$ cat src/rtl/seq_mul_core.sv
// Sequential unsigned multiplier with valid/ready handshakes on both sides.
// ALGO selects repeated addition (b cycles) or shift-add (WIDTH_B cycles) at elaboration.
module seq_mul_core #(
  parameter int unsigned WIDTH_A = 3,
  parameter int unsigned WIDTH_B = 3,
  parameter int unsigned ALGO    = 0
) (
  input  logic                         clk,
  input  logic                         rst,
  input  logic                         in_valid,
  output logic                         in_ready,
  input  logic [WIDTH_A-1:0]           a,
  input  logic [WIDTH_B-1:0]           b,
  output logic                         out_valid,
  input  logic                         out_ready,
  output logic [WIDTH_A+WIDTH_B-1:0]   product,
  output logic                         busy
);

  localparam int unsigned PW   = WIDTH_A + WIDTH_B;
  localparam int unsigned IDXW = (WIDTH_B > 1) ? $clog2(WIDTH_B) : 1;

  typedef enum logic [1:0] {
    IDLE = 2'd0,
    RUN  = 2'd1,
    DONE = 2'd2
  } state_t;

  state_t              state;
  state_t              state_next;
  logic [WIDTH_A-1:0]  a_reg;
  logic [WIDTH_B-1:0]  b_reg;
  logic [WIDTH_B-1:0]  cnt;
  logic [IDXW-1:0]     idx;
  logic                last_step_c;
  logic                zero_op_c;

  assign zero_op_c = (a == '0) || (b == '0);

  // Final iteration of the RUN phase for the selected algorithm
  always_comb begin
    last_step_c = 1'b0;
    if (ALGO == 0) begin
      last_step_c = (cnt == WIDTH_B'(1));
    end else begin
      last_step_c = (idx == IDXW'(WIDTH_B - 1));
    end
  end

  always_comb begin
    state_next = state;
    case (state)
      IDLE: begin
        if (in_valid) begin
          state_next = zero_op_c ? DONE : RUN;
        end
      end
      RUN: begin
        if (last_step_c) begin
          state_next = DONE;
        end
      end
      DONE: begin
        if (out_ready) begin
          state_next = IDLE;
        end
      end
      default: state_next = IDLE;
    endcase
  end

  // State register; handshake/status outputs are registered from the next state
  always_ff @(posedge clk) begin
    if (rst) begin
      state     <= IDLE;
      in_ready  <= 1'b1;
      out_valid <= 1'b0;
      busy      <= 1'b0;
    end else begin
      state     <= state_next;
      in_ready  <= (state_next == IDLE);
      out_valid <= (state_next == DONE);
      busy      <= (state_next != IDLE);
    end
  end

  // Operand capture and accumulation; product holds through DONE and the following IDLE
  always_ff @(posedge clk) begin
    if (rst) begin
      a_reg   <= '0;
      b_reg   <= '0;
      cnt     <= '0;
      idx     <= '0;
      product <= '0;
    end else begin
      case (state)
        IDLE: begin
          if (in_valid) begin
            a_reg   <= a;
            b_reg   <= b;
            cnt     <= b;
            idx     <= '0;
            product <= '0;
          end
        end
        RUN: begin
          if (ALGO == 0) begin
            product <= product + PW'(a_reg);
            cnt     <= cnt - WIDTH_B'(1);
          end else begin
            if (b_reg[idx]) begin
              product <= product + (PW'(a_reg) << idx);
            end
            idx <= idx + IDXW'(1);
          end
        end
        default: begin
        end
      endcase
    end
  end

endmodule
$ cat config.mk
export PLATFORM = asap7
export DESIGN_NAME = seq_mul_core
export DESIGN_NICKNAME = d
export VERILOG_FILES = /design/src/rtl/seq_mul_core.sv
export SDC_FILE = /design/constraint.sdc
export NUM_CORES = 1
export LEC_CHECK = 0
export BUFFER_PORTS_ARGS = -buffer_cell BUFx2_ASAP7_75t_R
export CAP_MARGIN = 20
export CORE_UTILIZATION = 45
export CORNER = TC
export CTS_BUF_LIST = BUFx8_ASAP7_75t_R
export DETAILED_ROUTE_END_ITERATION = 8
export PLACE_DENSITY = 0.68
export SYNTH_ARGS = -nofsm -noshare
export SYNTH_HDL_FRONTEND = slang
export SYNTH_SLANG_ARGS = --single-unit
$ cat constraint.sdc
# times in ps, capacitances in fF
create_clock -name clk -period 300 [get_ports clk]
set_clock_uncertainty 10 [all_clocks]
set_input_delay 15 -clock clk [delete_from_list [all_inputs] [get_ports clk]]
set_output_delay 15 -clock clk [all_outputs]
set_load 5 [all_outputs]
$ cat asap7_excerpts/config.mk
# Some lines of asap7/config.mk
# The design's config.mk overrides what is set with ?=.
export DONT_USE_CELLS          = *x1p*_ASAP7* *xp*_ASAP7*
export DONT_USE_CELLS          += SDF* ICG*
export IO_PLACER_H             ?= M4
export IO_PLACER_V             ?= M5
export PLACE_DENSITY ?= 0.60
export MIN_ROUTING_LAYER       ?= M2
export MIN_CLK_ROUTING_LAYER   ?= M4
export MAX_ROUTING_LAYER       ?= M7
$ cat asap7_excerpts/tech.lef
# Some lines of asap7/lef/asap7_tech_1x_201209.lef
LAYER M2
  TYPE ROUTING ;
  DIRECTION HORIZONTAL ;
  WIDTH 0.018 ;
  PITCH 0.045 0.036 ;
END M2
LAYER M3
  TYPE ROUTING ;
  DIRECTION VERTICAL ;
  PITCH 0.036 ;
  WIDTH 0.018 ;
END M3
LAYER M4
  TYPE ROUTING ;
  DIRECTION HORIZONTAL ;
  PITCH 0.048 ;
  WIDTH 0.024 ;
END M4
LAYER M5
  TYPE ROUTING ;
  DIRECTION VERTICAL ;
  PITCH 0.048 ;
  WIDTH 0.024 ;
END M5
LAYER M6
  TYPE ROUTING ;
  DIRECTION HORIZONTAL ;
  PITCH 0.064 ;
  WIDTH 0.032 ;
END M6
LAYER M7
  TYPE ROUTING ;
  DIRECTION VERTICAL ;
  PITCH 0.064 ;
  WIDTH 0.032 ;
  TYPE ROUTING ;
  DIRECTION VERTICAL ;
END M7
# Some lines of asap7/lef/asap7sc7p5t_28_R_1x_220121a.lef
SITE asap7sc7p5t
  CLASS CORE ;
  SIZE 0.054 BY 0.270 ;
END asap7sc7p5t
$ cat asap7_excerpts/setRC.tcl
# Some lines of asap7/setRC.tcl
# kohm/um and fF/um, for estimates until the routed wires are extracted.
set_layer_rc -layer M2 -resistance 4.62311E-02 -capacitance 1.84542E-01
set_layer_rc -layer M3 -resistance 3.63251E-02 -capacitance 1.53955E-01
set_layer_rc -layer M4 -resistance 2.03083E-02 -capacitance 1.89434E-01
set_layer_rc -layer M5 -resistance 1.93005E-02 -capacitance 1.71593E-01
set_layer_rc -layer M6 -resistance 1.18619E-02 -capacitance 1.76146E-01
set_layer_rc -layer M7 -resistance 1.25311E-02 -capacitance 1.47030E-01
set_wire_rc -signal -resistance 3.23151E-02 -capacitance 1.73323E-01
set_wire_rc -clock -resistance 5.13971E-02 -capacitance 1.44549E-01
$ cat asap7_excerpts/cells.lib
/* Excerpt of the cell library that the flow read, with its values unchanged. Cells: for some kinds
   of gate, the type with the most total area after synthesis of the first run. Some cells of the
   worst setup path after layout of the first run are included. Delay tables are given for some arcs
   of that path, cut to the rows and columns near its slews and loads. Of an arc's conditions, only
   those that set its delay on the path are kept. Further tables are examples, with their first few
   index points only. Units and nominal conditions, the same in each file, are given once. Other
   cells, attributes and tables are omitted. */
/* asap7/lib/NLDM/asap7sc7p5t_AO_RVT_TT_nldm_211120.lib.gz */
library (asap7sc7p5t_AO_RVT_TT_nldm_211120) {
  delay_model : table_lookup;
  capacitive_load_unit (1,ff);
  leakage_power_unit : "1pW";
  time_unit : "1ps";
  voltage_unit : "1V";
  nom_temperature : 25;
  nom_voltage : 0.7;
  operating_conditions (PVT_0P7V_25C) {
    process : 1;
    temperature : 25;
    voltage : 0.7;
  }
  lu_table_template (delay_template_7x7_x1) {
    variable_1 : input_net_transition;
    variable_2 : total_output_net_capacitance;
  }
  cell (AO221x2_ASAP7_75t_R) {
    area : 0.16038;
    pin (Y) {
      direction : output;
      function : "(A1 * A2) + (B1 * B2) + (C)";
      timing () {
        related_pin : "C";
        timing_sense : positive_unate;
        timing_type : combinational;
        when : "(A1 * !A2 * B1 * !B2)";
        cell_fall (delay_template_7x7_x1) {
          index_1 ("5, 10, 20, 40");
          index_2 ("1.44, 2.88");
          values ( \
            "35.9169, 40.0922", \
            "37.1842, 41.3602", \
            "39.6526, 43.8206", \
            "44.5759, 48.7228" \
          );
        }
      }
    }
    pin (A1) {
      direction : input;
      capacitance : 0.47135;
    }
    pin (A2) {
      direction : input;
      capacitance : 0.437134;
    }
    pin (B1) {
      direction : input;
      capacitance : 0.517559;
    }
    pin (B2) {
      direction : input;
      capacitance : 0.484716;
    }
    pin (C) {
      direction : input;
      capacitance : 0.481283;
    }
  }
}
/* asap7/lib/NLDM/asap7sc7p5t_OA_RVT_TT_nldm_211120.lib.gz */
library (asap7sc7p5t_OA_RVT_TT_nldm_211120) {
  lu_table_template (delay_template_7x7_x1) {
    variable_1 : input_net_transition;
    variable_2 : total_output_net_capacitance;
  }
  power_lut_template (power_template_7x7_x1) {
    variable_1 : input_transition_time;
    variable_2 : total_output_net_capacitance;
  }
  cell (OA211x2_ASAP7_75t_R) {
    area : 0.11664;
    leakage_power () {
      value : 158.446;
    }
    pin (Y) {
      direction : output;
      function : "(A1 * B * C) + (A2 * B * C)";
      timing () {
        related_pin : "A2";
        timing_sense : positive_unate;
        timing_type : combinational;
        cell_fall (delay_template_7x7_x1) {
          index_1 ("10, 20, 40");
          index_2 ("1.44, 2.88, 5.76");
          values ( \
            "32.887, 36.8456, 43.1907", \
            "35.7935, 39.7477, 46.1009", \
            "42.454, 46.3592, 52.7151" \
          );
        }
      }
      timing () {
        related_pin : "B";
        timing_sense : positive_unate;
        timing_type : combinational;
        when : "(A1 * A2 * C)";
        cell_fall (delay_template_7x7_x1) {
          index_1 ("20, 40, 80");
          index_2 ("1.44, 2.88");
          values ( \
            "40.1358, 44.159", \
            "47.7278, 51.6978", \
            "61.6576, 65.7377" \
          );
        }
      }
      internal_power () {
        related_pin : "C";
        when : "(!A1 * A2 * B)";
        rise_power (power_template_7x7_x1) {
          index_1 ("5, 10");
          index_2 ("1.44, 2.88, 5.76");
          values ( \
            "0.182451, 0.188444, 0.196101", \
            "0.18054, 0.186668, 0.194851" \
          );
        }
      }
    }
    pin (A1) {
      direction : input;
      capacitance : 0.488092;
    }
    pin (A2) {
      direction : input;
      capacitance : 0.516908;
    }
    pin (B) {
      direction : input;
      capacitance : 0.393812;
    }
    pin (C) {
      direction : input;
      capacitance : 0.404454;
    }
  }
}
/* asap7/lib/NLDM/asap7sc7p5t_SEQ_RVT_TT_nldm_220123.lib */
library (asap7sc7p5t_SEQ_RVT_TT_nldm_220123) {
  lu_table_template (delay_template_7x7) {
    variable_1 : input_net_transition;
    variable_2 : total_output_net_capacitance;
  }
  power_lut_template (passive_power_template_7x1) {
    variable_1 : input_transition_time;
  }
  cell (DFFHQNx1_ASAP7_75t_R) {
    area : 0.2916;
    leakage_power () {
      value : 229.737;
    }
    pin (QN) {
      direction : output;
      function : "IQN";
      timing () {
        related_pin : "CLK";
        timing_sense : non_unate;
        timing_type : rising_edge;
        cell_fall (delay_template_7x7) {
          index_1 ("10, 20");
          index_2 ("1.44, 2.88, 5.76");
          values ( \
            "52.3665, 60.6831, 73.1098", \
            "55.6394, 63.9543, 76.3841" \
          );
        }
      }
    }
    pin (CLK) {
      direction : input;
      capacitance : 0.474736;
      internal_power () {
        when : "(!D * !QN)";
        fall_power (passive_power_template_7x1) {
          index_1 ("5, 10");
          values ( \
            "0.573837, 0.570405" \
          );
        }
      }
    }
    pin (D) {
      direction : input;
      capacitance : 0.558822;
    }
    ff (IQN,IQNN) {
      clocked_on : "CLK";
      next_state : "!D";
    }
  }
}
/* asap7/lib/NLDM/asap7sc7p5t_SIMPLE_RVT_TT_nldm_211120.lib.gz */
library (asap7sc7p5t_SIMPLE_RVT_TT_nldm_211120) {
  lu_table_template (delay_template_7x7_x1) {
    variable_1 : input_net_transition;
    variable_2 : total_output_net_capacitance;
  }
  cell (NAND2x1_ASAP7_75t_R) {
    area : 0.08748;
    leakage_power () {
      value : 91.2355;
    }
    pin (Y) {
      direction : output;
      function : "(!A) + (!B)";
    }
    pin (A) {
      direction : input;
      capacitance : 0.990183;
    }
    pin (B) {
      direction : input;
      capacitance : 0.990331;
    }
  }
  cell (OR3x2_ASAP7_75t_R) {
    area : 0.10206;
    pin (Y) {
      direction : output;
      function : "(A) + (B) + (C)";
      timing () {
        related_pin : "C";
        timing_sense : positive_unate;
        timing_type : combinational;
        cell_fall (delay_template_7x7_x1) {
          index_1 ("10, 20");
          index_2 ("2.88, 5.76");
          values ( \
            "40.3225, 46.9183", \
            "42.3487, 48.9779" \
          );
        }
      }
    }
    pin (A) {
      direction : input;
      capacitance : 0.59146;
    }
    pin (B) {
      direction : input;
      capacitance : 0.551112;
    }
    pin (C) {
      direction : input;
      capacitance : 0.58047;
    }
  }
}
### Yosys cells after proc, flatten, opt, wreduce, memory -nomap -nowiden

Cells that the tools add are included.

* register bits after elaboration: 17
* bits in latches: 0
* RAM bits: 0
* ROM bits: 0
* input bits: 10
* output and inout bits: 9
* word-level logic and storage cells: 32
* memories: 0

* add/subtract/negate cells: 2
* multiply operators: 0
* div/mod/pow operators: 0
* $lt $le $gt $ge: 0
* equal/unequal tests: 5
* shifts and indexed selects: 0
* muxes and demuxes: 9
* bitwise logic cells: 0
* reduce and logical (&&, ||, !) cells: 9

Operator list (count)
* 6-bit one-hot mux with 2 select lines: 1
* 2-bit 2-to-1 mux: 4
* 6-bit by 3-bit adder with 6-bit output: 1
* 3-bit zero test: 2
* 6-bit 2-to-1 mux: 1
* 2-bit one-hot mux with 3 select lines: 1
* 3-bit one-hot mux with 2 select lines: 1
* 2-bit equality test, second input constant: 2
* 2-bit zero test: 2
* 2-bit AND reduction: 2
* 2-bit nonzero test: 2
* 3-bit by 1-bit equality test with 1-bit output, second input constant: 1
* 3-bit 2-to-1 mux: 1
* 3-bit by 1-bit subtractor with 3-bit output, second input constant: 1
* 2-bit by 1-bit equality test with 1-bit output, second input constant: 1
* 2-bit inequality test, second input constant: 1
* 1-bit logical OR: 1

### Depth between registers and ports, before layout

Gate-level depths: netlist of the first run.

* depth after elaboration: 6
* gate-level depth with buffers: 5
* gate-level depth less buffers: 5

### Worst setup path after synthesis of the first run

No wires, ideal clock.

* kind: flip-flop to flip-flop
* from: register a_reg[1]
* to: register product[5]
* setup time: 21.6 ps
* arrival: 205.6 ps
* required time: 268.4 ps
* path slack: 62.8 ps
* stages on the path, launching flop included: 5
* buffers on the path: 0
* period minus slack after synthesis: 237.2 ps
* cell sequence: DFFHQNx1 OA211x2 OR5x1 OR3x1 AOI21x1

* cells in the longest elaborated chain, start to end: 2

Ends and longest elaborated chain
* start: declaration: RTL line 31 `logic [WIDTH_A-1:0] a_reg;`
* start signal: assignment: RTL line 90 `a_reg <= '0;`
* start signal: assignment: RTL line 99 `a_reg <= a;`
* 6-bit by 3-bit adder with 6-bit output: RTL line 108 `product <= product + PW'(a_reg);`
* 6-bit one-hot mux with 2 select lines: RTL line 96 `case (state)`
* end signal: assignment: RTL line 108
* end signal: assignment: RTL line 112 `product <= product + (PW'(a_reg) << idx);`
* end: declaration: RTL line 16 `output logic [WIDTH_A+WIDTH_B-1:0] product,`

No other way between the ends.
A chain may end at the register's enable or synchronous reset.

### Final worst setup path of the first run

* from: register a_reg[1]
* to: register product[4]

The elaborated chain is that of the path after synthesis.

### The excerpt's cells in the synthesized netlist of the first run

Instances and area
* DFFHQNx1: count 16, total area 4.666 um2
* OA211x2: count 8, total area 0.933 um2
* NAND2x1: count 7, total area 0.612 um2
* AO221x2: count 1, total area 0.160 um2
* OR3x2: count 1, total area 0.102 um2
* types not in the excerpt (22): count 65, total area 6.255 um2
* total: count 98, total area 12.728 um2

### Worst setup path after layout of the first run, arc by arc

Extracted parasitics: loads include the wires, and delays are computed at the effective capacitance, not at the whole load.

* kind: flip-flop to flip-flop
* clock arrival at the launching flip-flop: 43.4 ps

Arcs
* DFFHQNx1: arc CLK->QN, edges rise->fall, input wire delay 0.0 ps, input slew 13.2 ps, load capacitance 4.21 fF, arc delay 67.4 ps, arrival at the output 110.8 ps
* OA211x2: arc B->Y, edges fall->fall, input wire delay 0.2 ps, input slew 45.2 ps, load capacitance 1.45 fF, arc delay 49.5 ps, arrival at the output 160.5 ps
* OR3x2: arc C->Y, edges fall->fall, input wire delay 0.1 ps, input slew 15.5 ps, load capacitance 3.27 fF, arc delay 42.3 ps, arrival at the output 202.9 ps
* OA211x2: arc A2->Y, edges fall->fall, input wire delay 0.1 ps, input slew 21.1 ps, load capacitance 0.63 fF, arc delay 34.0 ps, arrival at the output 237.0 ps
* AO221x2: arc C->Y, edges fall->fall, input wire delay 0.1 ps, input slew 12.7 ps, load capacitance 0.60 fF, arc delay 35.4 ps, arrival at the output 272.4 ps

* arrival: 272.5 ps
* required time: 330.1 ps
* path slack: 57.6 ps

==> flow_metrics.env, run 1 <==
export IMPL_status="complete, no violations"
export IMPL_power_density_nw_per_um2=10700
export IMPL_syn_to_final_growth_pct=26.2
export IMPL_fin_area_um2=16.1
export IMPL_overflow=0
export IMPL_crit_end="product[4]"
export IMPL_grt_usage=0.0593
export IMPL_synth_cell_type_count=27
export IMPL_worstReg2RegStart="a_reg[1]"
export IMPL_ys_ff_latch=16
export IMPL_irDropWorstVdd_mv=5.22
export IMPL_place_area_um2=15.1
export IMPL_reg2reg_to="product[4]"
export IMPL_rsz0062_at_grt="no"
export IMPL_cts_root_buf="BUFx8"
export IMPL_cts_hold_buf=6
export IMPL_cts_htree_levels=1
export IMPL_dr_pass1_iters=2
export IMPL_row_count=19
export IMPL_synth_seq_area_share=0.367
export IMPL_drt_iter0_drc=19
export IMPL_crit_buf_inv=0
export IMPL_postSynthAreaPerCell_um2=0.130
export IMPL_final_max_slew_viol_count=0
export IMPL_cap_violations=0
export IMPL_path_class="reg -> reg"
export IMPL_worstPathMaxFanout=4
export IMPL_path_delay_family="compound AO/OA/AOI/OAI gates"
export IMPL_yosysTopAreaCellShare=0.367
export IMPL_io_pins=19
export IMPL_synth_area_leaders="DFFHQNx1, OA211x2, NAND2x1"
export IMPL_clock_latency_ps=44
export IMPL_dp_hpwl_um=178
export IMPL_fin_tns_setup_ps=0
export IMPL_cts_buffers=3
export IMPL_synthArstFlopShare=0
export IMPL_setup_viol=0
export IMPL_ys_flop_type="DFFHQNx1"
export IMPL_nNetsFinal=137
export IMPL_layout_commonest_cell="BUFx2"
export IMPL_routed_wl_um=233
export IMPL_grt_pass1_vias=975
export IMPL_dieArea_um2=53.6
export IMPL_hold_viol_final=0
export IMPL_drive_above_1_share=0.452
export IMPL_io_buffers=18
export IMPL_slew_limit_headroom=0.809
export IMPL_max_freq_mhz=4130
export IMPL_initial_core_util=0.469
export IMPL_p_leak_nw=13.7
export IMPL_clk_pin_slew_ps=13
export IMPL_cpMaxStageDelayCell="DFFHQNx1"
export IMPL_yosys_warnings=1
export IMPL_m4RoutedLength_um=18
export IMPL_netlist_instances=98
export IMPL_fin_ws_ps=57.6
export IMPL_min_period_over_period=0.808
export IMPL_gp_congestion=0.498
export IMPL_vias=977
export IMPL_critPathLaunchType="flop"
export IMPL_post_drt_wl_per_cell_um=1.44
export IMPL_clkSinkCount=16
export IMPL_worst_setup_path_end_kind="flop"
export IMPL_critPathArrivalTime_ps=272
export IMPL_pre_cts_ws_ps=57.9
export IMPL_setup_worst_path_start="a_reg[1]"
export IMPL_vias_per_cell=6.03
export IMPL_cts_buffer_depth=2
export IMPL_syn_nets=109
export IMPL_cpMostUsedCell="OA211x2"
export IMPL_coreArea_um2=27.1
export IMPL_wl_m2_um=93
export IMPL_largest_reg_flops=6
export IMPL_postCtsSetupBuffers=0
export IMPL_grt_max_degree=11
export IMPL_path_cells="OA211x2 > OR3x2 > OA211x2 > AO221x2"
export IMPL_drc=0
export IMPL_die_w_um=7.32
export IMPL_die_h_um=7.32
export IMPL_synth_largest_area_cell="DFFHQNx1"
export IMPL_m3WireLength_um=112
export IMPL_crit_required_ps=330
export IMPL_postRouteAntennaNets=0
export IMPL_slowest_delay_ps=67
export IMPL_period_needed_ps=242
export IMPL_cts_resized=0
export IMPL_hold_path_class="in -> reg"
export IMPL_layout_common_cells="BUFx2, DFFHQNx1, INVx1"
export IMPL_grt_pass1_wl_um=396
export IMPL_antennaDiodeCount=0
export IMPL_rr_worst_depth=4
export IMPL_r2r_setup_slack_ps=58
export IMPL_synthesis_area_um2=12.7
export IMPL_cts_tree="built"
export IMPL_worst_pin_slew_ps=61.1
export IMPL_cp_depth=4
## layout make-up
class                      instances  area [µm²]
clock buffer                       3       0.525
fill                             158        11.1
inverter                          13       0.569
multi-input combinational         66        7.28
sequential                        16        4.67
tap                               38        1.11
timing repair buffer              26        1.92
## kinds of logic after synthesis
| logic type | count (synthesis) | share of synthesized area |
|---|---|---|
| AND/OR/NAND/NOR | 33 | 0.249 |
| AO/OA/AOI/OAI | 30 | 0.282 |
| buffers and inverters | 16 | 0.0619 |
| flip-flops | 16 | 0.367 |
| XOR/XNOR | 2 | 0.0252 |
| adder cells (fa/ha/maj) | 1 | 0.0160 |
## synthesized netlist by cell type (2+ instances only)
master	count
OR2x2	2
OA21x2	5
BUFx2	3
OR3x1	5
AND3x1	4
NAND2x1	7
NAND3x1	2
NOR2x1	3
AO21x1	4
AOI211x1	2
AND2x2	6
OA211x2	8
XNOR2x2	2
DFFHQNx1	16
AO32x1	2
INVx1	13
AOI21x1	4
## worst reg2reg max path: stages, from the launching register on
cell	delay, ps
DFFHQNx1	67
OA211x2	50
OR3x2	42
OA211x2	34
AO221x2	35
## metal layers
| metal | GRT usage | share of wire |
|---|---|---|
| M2 | 0.119 | 0.40 |
| M3 | 0.123 | 0.48 |
| M4 | 0.0252 | 0.077 |
| M5 | 0.0233 | 0.039 |
| M6 | 0 | 0 |
| M7 | 0 | 0 |
## power by group
group	switching, W	internal (W)
logic	0.0000204	0.0000207
registers	0.00000620	0.0000713
clock network	0.0000201	0.0000340
## worst min-delay path by stage
| stage | startpoint | to | slack, ps | cells after the start |
|---|---|---|---|---|
| floorplan | b[2] | cnt[2] | 12 | 2 |
| global placement | b[2] | cnt[2] | 33 | 3 |
| detailed placement | b[2] | cnt[2] | 33 | 3 |
| CTS | rst | busy | 7 | 3 |
| global route | rst | product[5] | 8 | 3 |
| finish | rst | busy | 7 | 3 |
## through the flow
step           utilization  power (W)  cells  hold slack (ps)
6_report             0.592   0.000173    162             6.88
5_1_grt              0.592   0.000178    162             8.45
4_1_cts              0.592   0.000174    162             6.99
3_5_place_dp         0.556   0.000119    153             33.5
3_3_place_gp         0.556   0.000119    153             32.8
2_1_floorplan            -   0.000111     98             11.9
(Power assumes the default switching activity.)
==> run 2, diff against run 1 <==
ABC_AREA = 1   (was not set)
clock period = 230 ps   (was 300 ps; I/O delays follow)
==> flow_metrics.env, run 2 <==
export IMPL_layout_commonest_cell="BUFx2"
export IMPL_critPathArrivalTime_ps=235
export IMPL_clkSinkCount=16
export IMPL_layout_common_cells="BUFx2, DFFHQNx1, INVx1, NAND2x1, NOR2x1"
export IMPL_m3WireLength_um=116
export IMPL_io_pins=19
export IMPL_yosysTopAreaCellShare=0.338
export IMPL_path_cells="AND3x4 > INVx4 > OAI21x1 > OAI21x1 > INVx3"
export IMPL_cts_root_buf="BUFx8"
export IMPL_dieArea_um2=56.9
export IMPL_synth_area_leaders="DFFHQNx1, NAND2x1, OA21x2"
export IMPL_multi_input_area_um2=7.51
export IMPL_hold_viol_final=0
export IMPL_cpMostUsedCell="OAI21x1"
export IMPL_power_density_nw_per_um2=14300
export IMPL_grt_pass1_wl_um=404
export IMPL_drc=0
export IMPL_worstPathMaxFanout=7
export IMPL_routed_wl_um=234
export IMPL_slowest_delay_ps=81
export IMPL_synth_fa_ha_area_frac=0.0148
export IMPL_syn_to_final_growth_pct=25.2
export IMPL_utilization=0.582
export IMPL_postRouteAntennaNets=0
export IMPL_worst_pin_slew_ps=80.9
export IMPL_nNetsFinal=150
export IMPL_hold_path_class="in -> reg"
export IMPL_swShare=0.281
export IMPL_drt_iter0_drc=2
export IMPL_gp_congestion=0.485
export IMPL_vias=950
export IMPL_cts_buffers=3
export IMPL_irDropWorstVdd_mv=5.95
export IMPL_period_needed_ps=212
export IMPL_nFillCells=159
export IMPL_synth_largest_area_cell="DFFHQNx1"
export IMPL_cpMaxStageDelayCell="DFFHQNx1"
export IMPL_synthArstFlopShare=0
export IMPL_die_h_um=7.54
export IMPL_synth_compound_area_frac=0.244
export IMPL_postSynthAreaPerCell_um2=0.127
export IMPL_power_frac_seq=0.404
export IMPL_final_max_slew_viol_count=0
export IMPL_postCtsSetupBuffers=0
export IMPL_final_cells=178
export IMPL_vias_per_cell=5.34
export IMPL_yosys_warnings=1
export IMPL_initial_core_util=0.465
export IMPL_slew_limit_headroom=0.747
export IMPL_crit_required_ps=253
export IMPL_overflow=0
export IMPL_synthesis_area_um2=13.8
export IMPL_rsz0062_at_grt="no"
export IMPL_p_clk_frac=0.354
export IMPL_worst_setup_path_end_kind="flop"
export IMPL_drive_above_1_share=0.442
export IMPL_p_int_w=0.000178
export IMPL_post_drt_wl_per_cell_um=1.31
export IMPL_ys_ff_latch=16
export IMPL_netlist_instances=109
export IMPL_cap_violations=0
export IMPL_largest_reg_flops=6
export IMPL_wl_m2_um=89
export IMPL_setup_viol=0
export IMPL_syn_nets=120
export IMPL_cts_buffer_depth=2
export IMPL_coreArea_um2=29.7
export IMPL_clk_pin_slew_ps=14
export IMPL_synth_seq_area_share=0.338
export IMPL_placed_cells=165
export IMPL_p_sw_w=0.0000693
export IMPL_synth_top_cells_by_count="DFFHQNx1, INVx1, NAND2x1, NOR2x1, OA21x2"
export IMPL_status="complete, no violations"
export IMPL_grt_usage=0.0556
export IMPL_row_count=20
export IMPL_path_class="reg -> reg"
export IMPL_min_period_over_period=0.924
export IMPL_fin_ws_ps=17.5
export IMPL_p_leak_nw=15.0
export IMPL_dp_hpwl_um=185
export IMPL_fin_tns_setup_ps=0
export IMPL_m4RoutedLength_um=18
export IMPL_dr_pass1_iters=2
export IMPL_synth_most_common_cell="DFFHQNx1"
export IMPL_synthXorXnorAreaFrac=0.0116
export IMPL_ys_flop_type="DFFHQNx1"
export IMPL_synth_comb_area_leader="simple AND/OR/NAND/NOR gates"
export IMPL_clock_latency_ps=44
export IMPL_max_freq_mhz=4710
export IMPL_pwr_share_comb=0.242
export IMPL_synth_simple_area_share=0.273
export IMPL_die_w_um=7.54
export IMPL_grt_pass1_vias=968
export IMPL_antennaDiodeCount=0
export IMPL_total_power_w=0.000247
export IMPL_seqCellArea_um2=4.67
export IMPL_cts_tree="built"
export IMPL_grt_max_degree=12
export IMPL_cts_htree_levels=1
export IMPL_synth_cell_type_count=27
export IMPL_pre_cts_ws_ps=12.6
export IMPL_critPathLaunchType="flop"
export IMPL_io_buffers=18
run 2: cell type report:
class                           count  share of cell area
Clock buffer                        4              0.0404
Inverter                           18              0.0548
Multi-Input combinational cell     69               0.434
Sequential cell                    16               0.270
Tap cell                           40              0.0674
Timing Repair Buffer               31               0.134
run 2: cells by family (layout without fill, tap and decap cells):
kind of cell	count (synthesis)	in the layout
compound gates	28	28
xor+xnor	1	1
fa+ha+maj	1	1
buf+inv	24	53
flops	16	16
simple gates	39	39
run 2: metal layers:
metal / share of wire / vias to the layer above / track usage
M2: 0.38 / 501 / 0.115
M7: 0 / - / 0
M3: 0.50 / 30 / 0.110
M4: 0.077 / 13 / 0.0223
M6: 0 / 0 / 0
M5: 0.038 / 0 / 0.0250
M1: - / 406 / -
run 2: worst max-delay path: cells and delay by family (launching register included):
kind | cells | cell delay [ps]
simple gates | 1 | 48
buf+inv | 2 | 25
compound gates | 2 | 35
flops | 1 | 81
run 2: repair_timing:
item / 4_1_cts / 5_1_grt
hold endpoints to repair: 8 / 0
hold buffers: 9 / 0
resized for setup: 0 / 0
run 2: final timing paths:
kind	slack (ps)	cells past startpoint	end	from
max	18	5	busy	out_valid
min	0.4	4	cnt[2]	b[2]
max reg2reg	18	5	busy	out_valid
min reg2reg	58	2	cnt[2]	cnt[2]
run 2: power by group through the flow:
stage | clock [W] | sequential [W] | combinational, W
floorplan | 0 | 0.000101 | 0.0000517
global placement | 0 | 0.000102 | 0.0000573
detailed placement | 0 | 0.000102 | 0.0000575
CTS | 0.0000884 | 0.0000999 | 0.0000603
global route | 0.0000912 | 0.000100 | 0.0000629
finish | 0.0000874 | 0.0000999 | 0.0000598
run 2: metrics by stage:
stage / hold WS, ps / area [µm²]
after floorplan: 10.3 / 13.8
after global placement: 25.3 / 16.0
after detailed placement: 25.3 / 16.0
after CTS: 0.589 / 17.3
after global routing: 1.92 / 17.3
final: 0.386 / 17.3
==> run 3, diff against run 2 <==
PLACE_DENSITY = 0.7   (was 0.68)
clock period = 175 ps   (was 230 ps; I/O delays follow)
==> flow_metrics.env, run 3 (synthesis results as in run 2) <==
export IMPL_setup_viol=17
export IMPL_dr_pass1_iters=2
export IMPL_crit_required_ps=199
export IMPL_grt_pass1_wl_um=452
export IMPL_post_drt_wl_per_cell_um=1.27
export IMPL_rr_worst_depth=5
export IMPL_cap_violations=0
export IMPL_coreArea_um2=29.7
export IMPL_drive_above_1_share=0.596
export IMPL_die_w_um=7.54
export IMPL_postRouteAntennaNets=0
export IMPL_period_needed_ps=201
export IMPL_slew_limit_headroom=0.846
export IMPL_critPathArrivalTime_ps=225
export IMPL_layout_common_cells="BUFx2, BUFx3, DFFHQNx1"
export IMPL_clk_pin_slew_ps=13
export IMPL_final_max_slew_viol_count=0
export IMPL_status="complete, but fails checks"
export IMPL_power_density_nw_per_um2=17200
export IMPL_worst_pin_slew_ps=49.4
export IMPL_initial_core_util=0.465
export IMPL_worstPathMaxFanout=2
export IMPL_antennaDiodeCount=0
export IMPL_io_pins=19
export IMPL_die_h_um=7.54
export IMPL_vias_per_cell=5.26
export IMPL_worst_setup_path_end_kind="flop"
export IMPL_violations="setup timing"
export IMPL_grt_usage=0.0614
export IMPL_min_path_cells=4
export IMPL_total_power_w=0.000352
export IMPL_dieArea_um2=56.9
export IMPL_max_freq_mhz=4970
export IMPL_fin_ws_ps=-26.4
export IMPL_hold_start="rst"
export IMPL_irDropWorstVdd_mv=9.93
export IMPL_grt_pass1_vias=1066
export IMPL_io_buffers=18
export IMPL_rsz0062_at_grt="yes"
export IMPL_m4RoutedLength_um=19
export IMPL_cts_root_buf="BUFx8"
export IMPL_p_leak_nw=21.1
export IMPL_dp_hpwl_um=201
export IMPL_worstReg2RegStart="a_reg[0]"
export IMPL_nNetsFinal=173
export IMPL_hold_viol_final=0
export IMPL_clkSinkCount=16
export IMPL_path_class="reg -> reg"
export IMPL_grt_max_degree=10
export IMPL_cts_buffer_depth=2
export IMPL_row_count=20
export IMPL_min_period_over_period=1.15
export IMPL_cts_htree_levels=1
export IMPL_hold_path_class="in -> reg"
export IMPL_overflow=0
export IMPL_cts_buffers=3
export IMPL_nFillCells=160
export IMPL_layout_commonest_cell="BUFx2"
export IMPL_whs_ps=5.16
export IMPL_clock_latency_ps=44
export IMPL_vias=1057
export IMPL_r2r_setup_slack_ps=-26
export IMPL_pre_cts_ws_ps=-33.6
export IMPL_cts_tree="built"
export IMPL_gp_congestion=0.489
export IMPL_syn_to_final_growth_pct=47.9
export IMPL_reg2reg_to="product[1]"
export IMPL_m3WireLength_um=131
export IMPL_drt_iter0_drc=8
export IMPL_routed_wl_um=255
export IMPL_largest_reg_flops=6
export IMPL_holdPathEnd="product[5]"
export IMPL_wl_m2_um=94
export IMPL_drc=0
export IMPL_critPathLaunchType="flop"
[run 3: cell types whose count changed in the layout (fill, tap and decap cells not counted), sizes merged]
cell,previous run,this run
BUF,35,58
[run 3: how the worst max path moves through the flow]
stage               start          to  slack (ps)  cells after the start
2_1_floorplan    a_reg[0]  product[2]         -40                      6
3_3_place_gp    out_valid        busy         -31                      5
3_5_place_dp    out_valid  product[5]         -34                      5
4_1_cts          a_reg[0]  product[1]         -27                      5
5_1_grt        product[0]  product[1]         -35                      5
6_report         a_reg[0]  product[1]         -26                      5
[run 3: routing by layer]
metal | up-vias | share of wire | GRT usage
M6 | 0 | 0 | 0
M4 | 12 | 0.075 | 0.0259
M7 | - | 0 | 0
M3 | 43 | 0.51 | 0.123
M1 | 452 | - | -
M5 | 0 | 0.035 | 0.0264
M2 | 550 | 0.37 | 0.125
[run 3: power breakdown]
part,internal (W),switching [W],total (W)
clock,0.0000772,0.0000369,0.000114
combinational,0.0000533,0.0000561,0.000109
sequential,0.000122,0.00000629,0.000128
[run 3: per-stage QoR]
step	utilization	setup TNS, ps	std cells	area, µm²
final	0.687	-317	201	20.4
after CTS	0.671	-318	198	19.9
after detailed placement	0.590	-468	179	17.5
after floorplan	-	-351	109	14.0
after global routing	0.687	-404	201	20.4
after global placement	0.590	-433	179	17.5
[run 3: critical path: stages, from the launching register on]
cell	delay [ps]
DFFHQNx1	57
NOR2x1	19
INVx2	15
FAx1	39
AO32x1	31
AND2x2	21
[run 3: what timing repair did]
item,in CTS,in global routing
endpoints found under the hold margin,8,0
setup buffers,4,3
endpoints found under the setup margin,22,20
gates resized for setup,18,7
pin swaps,19,8
hold buffers,11,0
[run 3: cell type report]
type,count,area [µm²],area share
Tap cell,40,1.17,0.0571
Timing Repair Buffer,54,4.77,0.233
Inverter,18,1.09,0.0535
Sequential cell,16,4.68,0.229
Multi-Input combinational cell,69,8.03,0.393
Clock buffer,4,0.700,0.0342
